### src/rtl/varredura_teclado_if.sv
// Scan/handshake bundle between the keypad scanner, the keypad matrix and the key consumer.
// The master side is the scanner; the slave side is its environment.
interface varredura_teclado_if;
  logic       enable_i;
  logic       linha_i;
  logic       ack_i;
  logic [3:0] entrada_o;
  logic [3:0] tecla_o;
  logic       valida_o;

  modport master (input enable_i, linha_i, ack_i, output entrada_o, tecla_o, valida_o);
  modport slave  (output enable_i, linha_i, ack_i, input entrada_o, tecla_o, valida_o);
endinterface

### src/rtl/varredura_teclado.sv
// Keypad scan sequencer: walks the decoder index, debounces the shared return line
// and reports the pressed key code through a valid/ack handshake.
module varredura_teclado #(
  parameter int DIV      = 4,
  parameter int DEBOUNCE = 3
) (
  input  logic                clk,
  input  logic                rst_n,
  varredura_teclado_if.master bus
);
  localparam int            PW         = (DIV > 1) ? $clog2(DIV) : 1;
  localparam logic [PW-1:0] PRESC_LAST = PW'(DIV - 1);
  localparam logic [3:0]    DEB        = 4'(DEBOUNCE);

  typedef enum logic [1:0] {SCAN, CONFIRM, HOLD, RELEASE} state_t;

  state_t        state_q, state_d;
  logic [PW-1:0] presc_q, presc_d;
  logic [1:0]    sync_q;
  logic [3:0]    entrada_q, entrada_d;
  logic [3:0]    tecla_q, tecla_d;
  logic [3:0]    cnt_q, cnt_d;
  logic [3:0]    rel_q, rel_d;
  logic          valida_q, valida_d;
  logic          tick;
  logic          s;

  assign tick = bus.enable_i && (presc_q == PRESC_LAST);
  assign s    = sync_q[1];

  always_ff @(posedge clk or negedge rst_n) begin
    if (!rst_n) begin
      state_q   <= SCAN;
      presc_q   <= '0;
      sync_q    <= '0;
      entrada_q <= '0;
      tecla_q   <= '0;
      cnt_q     <= '0;
      rel_q     <= '0;
      valida_q  <= 1'b0;
    end else begin
      state_q   <= state_d;
      presc_q   <= presc_d;
      sync_q    <= {sync_q[0], bus.linha_i};
      entrada_q <= entrada_d;
      tecla_q   <= tecla_d;
      cnt_q     <= cnt_d;
      rel_q     <= rel_d;
      valida_q  <= valida_d;
    end
  end

  // The candidate key is the frozen scan index, so no separate candidate register is kept.
  always_comb begin
    state_d   = state_q;
    presc_d   = presc_q;
    entrada_d = entrada_q;
    tecla_d   = tecla_q;
    cnt_d     = cnt_q;
    rel_d     = rel_q;
    valida_d  = valida_q;

    if (bus.enable_i) begin
      presc_d = tick ? '0 : presc_q + PW'(1);
    end

    unique case (state_q)
      SCAN: begin
        if (tick) begin
          if (s) begin
            cnt_d = 4'd1;
            if (DEB == 4'd1) begin
              tecla_d  = entrada_q;
              valida_d = 1'b1;
              state_d  = HOLD;
            end else begin
              state_d = CONFIRM;
            end
          end else begin
            entrada_d = entrada_q + 4'd1;
          end
        end
      end
      CONFIRM: begin
        if (tick) begin
          if (s) begin
            cnt_d = cnt_q + 4'd1;
            if (cnt_q + 4'd1 == DEB) begin
              tecla_d  = entrada_q;
              valida_d = 1'b1;
              state_d  = HOLD;
            end
          end else begin
            entrada_d = entrada_q + 4'd1;
            state_d   = SCAN;
          end
        end
      end
      // Release debouncing only starts once the consumer has taken the code.
      HOLD: begin
        if (bus.ack_i) begin
          valida_d = 1'b0;
          rel_d    = '0;
          state_d  = RELEASE;
        end
      end
      RELEASE: begin
        if (tick) begin
          if (!s) begin
            rel_d = rel_q + 4'd1;
            if (rel_q + 4'd1 == DEB) begin
              entrada_d = entrada_q + 4'd1;
              state_d   = SCAN;
            end
          end else begin
            rel_d = '0;
          end
        end
      end
      default: state_d = SCAN;
    endcase
  end

  assign bus.entrada_o = entrada_q;
  assign bus.tecla_o   = tecla_q;
  assign bus.valida_o  = valida_q;
endmodule

### src/flat_wrapper.sv
// flat-port wrapper written by rule: the top's interface ports become plain ports
module varredura_teclado_flat 
#(
  parameter int DIV      = 4,
  parameter int DEBOUNCE = 3
)
  (clk, rst_n, bus_enable_i, bus_linha_i, bus_ack_i, bus_entrada_o, bus_tecla_o, bus_valida_o);
  varredura_teclado_if bus_i ();
  input  logic clk;
  input  logic rst_n;
  input wire logic [$bits(bus_i.enable_i)-1:0] bus_enable_i;
  input wire logic [$bits(bus_i.linha_i)-1:0] bus_linha_i;
  input wire logic [$bits(bus_i.ack_i)-1:0] bus_ack_i;
  output wire logic [$bits(bus_i.entrada_o)-1:0] bus_entrada_o;
  output wire logic [$bits(bus_i.tecla_o)-1:0] bus_tecla_o;
  output wire logic [$bits(bus_i.valida_o)-1:0] bus_valida_o;
  assign bus_i.enable_i = bus_enable_i;
  assign bus_i.linha_i = bus_linha_i;
  assign bus_i.ack_i = bus_ack_i;
  assign bus_entrada_o = bus_i.entrada_o;
  assign bus_tecla_o = bus_i.tecla_o;
  assign bus_valida_o = bus_i.valida_o;
  varredura_teclado #(.DIV(DIV), .DEBOUNCE(DEBOUNCE)) u_core (.clk(clk), .rst_n(rst_n), .bus(bus_i));
endmodule
### config.mk
export PLATFORM = ihp-sg13g2
export DESIGN_NAME = varredura_teclado_flat
export DESIGN_NICKNAME = d
export VERILOG_FILES = /design/src/rtl/varredura_teclado_if.sv /design/src/rtl/varredura_teclado.sv /design/src/flat_wrapper.sv
export SDC_FILE = /design/constraint.sdc
export NUM_CORES = 1
export LEC_CHECK = 0
export BUFFER_PORTS_ARGS = -buffer_cell sg13g2_buf_2
export CAP_MARGIN = 20
export CORE_UTILIZATION = 40
export DETAILED_ROUTE_END_ITERATION = 12
export PLACE_DENSITY = 0.58
export SETUP_SLACK_MARGIN = 0.5
export SLEW_MARGIN = 30
export SYNTH_ARGS = -nofsm -noshare
export SYNTH_HDL_FRONTEND = slang
export SYNTH_SLANG_ARGS = --single-unit
### constraint.sdc
create_clock -name clk -period 1.4 [get_ports clk]
set_clock_uncertainty 0.15 [all_clocks]
set_input_delay 0.14 -clock clk [delete_from_list [all_inputs] [get_ports clk]]
set_output_delay 0.14 -clock clk [all_outputs]
set_load 0.05 [all_outputs]
==> results of run 1 <==
## layer usage
layer	routed length, um	vias to the layer above	track usage (%)
Metal3	1475	44	7.316
Metal2	1933	434	13.72
Metal4	191	0	0
Metal5	0	-	0
Metal1	-	489	-
## worst max-delay path, cell delays in order (launching register included)
cell and delay (ns):
dfrbpq_2 0.19, buf_2 0.08, buf_8 0.07, and3_2 0.16, nand4_1 0.12, a21oi_1 0.10, xor2_1 0.11
## state kept, by name, summed over array words and instances, names as in the netlist
register	flops
u_core.bus.tecla_o	4
u_core.sync_q	2
u_core.bus.entrada_o	4
u_core.state_q	2
u_core.presc_q	2
u_core.bus.valida_o	1
u_core.rel_q	4
u_core.cnt_q	4
## synthesized netlist by cell type
cell type  count  share of area (%)
nor4_1         4                2.2
xor2_1         5                3.7
mux2_1         4                3.7
a221oi_1       1               0.73
mux2_2         1                1.0
a21oi_1       13                6.0
o21ai_1        6                2.7
or3_1          2                1.3
nor2b_1        1               0.46
nor2_1         5                1.8
buf_1          2               0.73
nand3_1        7                3.2
nand2_1        8                2.9
inv_1          4                1.1
nand2b_2       1               0.73
nand2b_1       2               0.92
and3_1         1               0.64
xnor2_1        4                2.9
or2_1          1               0.46
nand4_1        5                2.7
buf_4          1               0.73
and2_1         3                1.4
a22oi_1        2                1.1
dfrbpq_1      23                 57
## final cells by class
cell class                 count  area, sq um
fill                         280         2212
sequential                    23         1145
multi-input combinational     76        856.4
timing repair buffer          42        448.2
clock buffer                   6        79.83
inverter                       4        21.77
clock inverter                 1        5.443
## per-stage QoR
stage,hold WS [ns],worst slack (ns),cell area (sq um)
after global routing,0.01981,0.2286,2556
after detailed placement,0.04045,0.2099,2134
after global placement,0.03736,0.2279,2134
after floorplan,0.02223,0.1985,1996
final,0.01897,0.2951,2556
after CTS,0.01959,0.2978,2457
## power groups by stage
stage	Sequential, uW	Combinational [uW]	Clock (uW)
floorplan	1410	257	0
global placement	1320	499	0
finish	1310	741	279
detailed placement	1330	512	0
CTS	1300	663	287
global route	1330	801	320
## how the worst max path moves through the flow
stage | from | to | depth (start not counted)
3_5_place_dp | bus_enable_i | u_core.bus.tecla_o[1] | 5
2_1_floorplan | u_core.presc_q[0] | u_core.bus.tecla_o[0] | 5
3_3_place_gp | bus_enable_i | u_core.bus.tecla_o[0] | 5
4_1_cts | u_core.sync_q[1] | u_core.bus.tecla_o[2] | 4
5_1_grt | u_core.presc_q[1] | u_core.bus.tecla_o[2] | 4
6_report | u_core.presc_q[1] | u_core.bus.entrada_o[3] | 6
## layout by cell type, fill, tap and decap left out, drive strengths merged
cell         synthesis  final
a22oi                2      2
buf                  3     46
o21ai                6      6
nand2                8      8
inv                  4      5
or2                  1      1
and3                 1      1
nand3                7      7
nor2                 5      5
mux2                 5      5
or3                  2      2
xnor2                4      4
nor2b                1      1
dfrbpq              23     23
and2                 3      3
nor4                 4      4
a21oi               13     13
nand2b               3      3
xor2                 5      5
dlygate4sd3          0      2
nand4                5      5
a221oi               1      1
## cell families (layout without fill, tap and decap cells)
kind of cell	after synthesis	after routing	share of synthesized area, %
xor gates and xnor gates	9	9	6.594
AOI/OAI and AO/OA	22	22	10.53
buffers and inverters	7	53	2.564
and+or+nand+nor	40	40	18.77
muxes	5	5	4.671
DFF	23	23	56.87
## what timing repair did
item | 4_1_cts | 5_1_grt
pin swaps | 9 | 10
hold endpoints to repair | 2 | 0
gates resized for setup | 11 | 16
hold buffers | 2 | 0
endpoints found under the setup margin | 19 | 20
setup buffers | 18 | 2
==> flow_summary.ini, run 1 <==
[outcome]
status = finished, final reports clean

[die]
rows = 18
io_pins = 14
die-width_um = 105.4
start_util_pct = 41.55
die_height_um = 105.4
dieArea_sq_um = 11100
core_area_sq_um = 4768
tap_cells = 0

[setup_path]
worstPathMaxFanout = 5
worst_r2r_endpoint = u_core.bus.entrada_o[3]
setup.worst_path.end_class = register
cp.arrival_ns = 1.02
reg2reg_from = u_core.presc_q[1]
r2r_setup_slack_ns = 0.30
start_kind = register
worstSetupPathType = register to register
cp_data_required_time_ns = 1.32
r2r_cells = 6

[final_layout]
fin_util_pct = 53.61
antenna_cells = 0
synthToLayoutAreaGrowth_pct = 29.03
final_cell_count_no_fill = 152
fin_nets = 157
drive_above_1_share_pct = 34.87

[placed_design]
dp.cells = 123
portBuffers = 13
place.gp.congestion = 0.4549
hpwl_um = 2498

[pwr]
seqPwrFrac_pct = 56.3
powerDensity_nw_per_um2 = 912.3
p_leak_uw = 0.1520
switching_share_pct = 27.98
internal_power_uw = 1679
ir_drop_v = 0.005904
comb_power_share_pct = 31.8
p_switching_uw = 652.6
power_uw = 2332
clockPowerShare_pct = 12.0

[sta]
drv_fanout = 0
hold_viol = 0
setup_viol = 0
worst_pin_slew_ns = 0.1828
fin_setup_tns_ns = 0
drv_slew = 0
fin_crit_ns = 1.105
maxSlewHeadroom_pct = 92.71
fmax_ghz = 0.9050
rsz0062_at_grt = yes
period_share_pct = 78.92

[routing]
drtPass1Iterations = 4
drc = 0
wire_per_inst_um = 23.68
drt_iter0_markers = 87
vias_per_cell = 6.362
wirelength_um = 3600
vias = 967
ant_nets = 0

[grt]
antenna_found_initial = 0
grt_start_max_net_pins = 8
grt_pass1_wl_um = 6012
grtUsageTotal_pct = 5.057
grt_pass1_vias = 972
grt-ovfl-total = 0

[synth]
synth_area_sq_um = 1981
synthCells = 106
ys_types = 24
syn-num-nets = 111
yosysSeqAreaShare_pct = 56.87
synth_seq_cells = 23
syn_avg_cell_area_sq_um = 18.69
yosysWarnings = 1

[hold_path]
hold_class = input pin to asynchronous set/reset pin

[clocking]
clock_path_buffers = 2
numCtsBuffers = 5
cts_tree = done
clk_latency_ns = 0.19
clk_pin_slew_worst_paths_ns = 0.05
root_buffer = buf_4
cts.sinks = 23
h-tree-depth = 2

[flow_run]
cap_violations = 0
(Power assumes the default switching activity.)
==> run 2: changes to the inputs <==
- PLACE_DENSITY: 0.58 -> 0.6
- clock period: 1.4 -> 0.96 ns (I/O delays scaled with it)
==> run 2 against run 1 <==
- final cell count rose by 14%
- critical path depth down 2
- die area unchanged
- register-to-register slack lost 0.43 ns
- flip-flop and latch count unchanged
- critical path type unchanged
- the flow now finishes with violations (hold timing, setup timing)
- core utilization grew 6.4 points
- global-route usage about the same
==> flow_summary.ini, run 2 (synthesis results as in run 1) <==
[outcome]
status = finished with violations
violations = hold timing, setup timing

[setup_path]
cp-startpoint = u_core.presc_q[0]
cp.arrival_ns = 1.01
setup.worst_path.end_class = register
cp_data_required_time_ns = 0.88
reg2reg_from = u_core.presc_q[0]
worstSetupPathType = register to register
start_kind = register
worstPathMaxFanout = 5

[routing]
drc = 0
drtPass1Iterations = 4
wire_per_inst_um = 21.69
vias_per_cell = 5.769
wirelength_um = 3753
drt_iter0_markers = 55
vias = 998
ant_nets = 0

[final_layout]
fin_nets = 177
nFillCells = 247
multi_input_area_sq_um = 872.7
final_cell_mix = buf_1, buf_2, dfrbpq_2
final_cell_count_no_fill = 173
synthToLayoutAreaGrowth_pct = 44.32
fin_util_pct = 59.97
drive_above_1_share_pct = 36.99
final_common_cell = buf_1
regArea_sq_um = 1152
antenna_cells = 0

[grt]
metal2_usage_pct = 13.32
top_usage_layer = Metal2
grt_pass1_wl_um = 5990
grtUsageTotal_pct = 5.085
grt-ovfl-total = 0
grt_pass1_vias = 988
grt_start_max_net_pins = 9
antenna_found_initial = 0
grt_util_metal4_pct = 0
metal3_usage_pct = 7.715

[die]
dieArea_sq_um = 11100
io_pins = 14
rows = 18
start_util_pct = 41.55
die-width_um = 105.4
die_height_um = 105.4
tap_cells = 0
core_area_sq_um = 4768

[clocking]
cts.sinks = 23
root_buffer = buf_4
cts_tree = done
clk_latency_ns = 0.19
clk_pin_slew_worst_paths_ns = 0.05
clock_path_buffers = 2
h-tree-depth = 2
numCtsBuffers = 5

[sta]
fin_crit_ns = 1.094
drv_fanout = 0
fmax_ghz = 0.9142
drv_slew = 0
period_share_pct = 113.9
fin_ws_ns = -0.1338
worst_pin_slew_ns = 0.1592
hold_ws_ns = -0.1596
hold_viol = 1
setup_viol = 19
rsz0062_at_grt = yes
maxSlewHeadroom_pct = 93.65

[placed_design]
dp.cells = 149
hpwl_um = 2557
portBuffers = 13
place.gp.congestion = 0.4753
pre_cts_ws_ns = -0.1279

[hold_path]
min_from = bus_linha_i
hold_class = input pin to register

[flow_run]
cap_violations = 0

[pwr]
ir_drop_v = 0.006627
powerDensity_nw_per_um2 = 1286
p_leak_uw = 0.1429
run 2: timing repair:
| action | 4_1_cts | 5_1_grt |
|---|---|---|
| setup buffers | 10 | 6 |
| setup endpoints to repair | 45 | 30 |
| endpoints found under the hold margin | 2 | 1 |
| pin swaps | 5 | 11 |
| gates resized for setup | 37 | 9 |
run 2: metrics by stage:
step / power [uW] / setup TNS [ns] / instance area (sq um)
after floorplan: 2485 / -1.211 / 2025
after global placement: 2803 / -1.234 / 2362
after detailed placement: 2834 / -1.518 / 2362
after CTS: 3614 / -1.712 / 2778
after global routing: 3858 / -2.817 / 2859
final: 3678 / -1.633 / 2859
run 2: final cells by class:
class	instances	share of cell area [%]
flip-flops and latches	23	40.29
multi-input cells	76	30.52
repair buffers	62	25.13
clock buffers	7	3.046
inverters	4	0.8249
clock inverters	1	0.1904
run 2: worst max-delay path, cell delays in order (launching register included):
cell and delay (ns):
dfrbpq_2 0.19, nand4_1 0.15, nand2b_2 0.14, or3_2 0.21, mux2_1 0.15
run 2: final timing paths:
kind | endpoint | slack, ns | depth (start not counted)
min in group asynchronous | u_core.bus.entrada_o[0] | 0.08 | 2
worst max-delay path | u_core.bus.tecla_o[0] | -0.13 | 4
max in group asynchronous | u_core.bus.entrada_o[3] | 0.54 | 2
worst min register to register | u_core.sync_q[1] | 0.05 | 0
worst min-delay path | u_core.sync_q[0] | -0.16 | 1
worst max register to register | u_core.bus.tecla_o[0] | -0.13 | 4
run 2: where the power goes:
part / internal, uW / total [uW] / switching [uW]
logic: 708 / 1380 / 671
clock network: 218 / 426 / 207
registers: 1740 / 1870 / 138
run 2: layer usage:
metal | wire, um | part of all wire, %
Metal3 | 1533 | 41
Metal2 | 2107 | 56
Metal4 | 112 | 3.0
Metal5 | 0 | 0
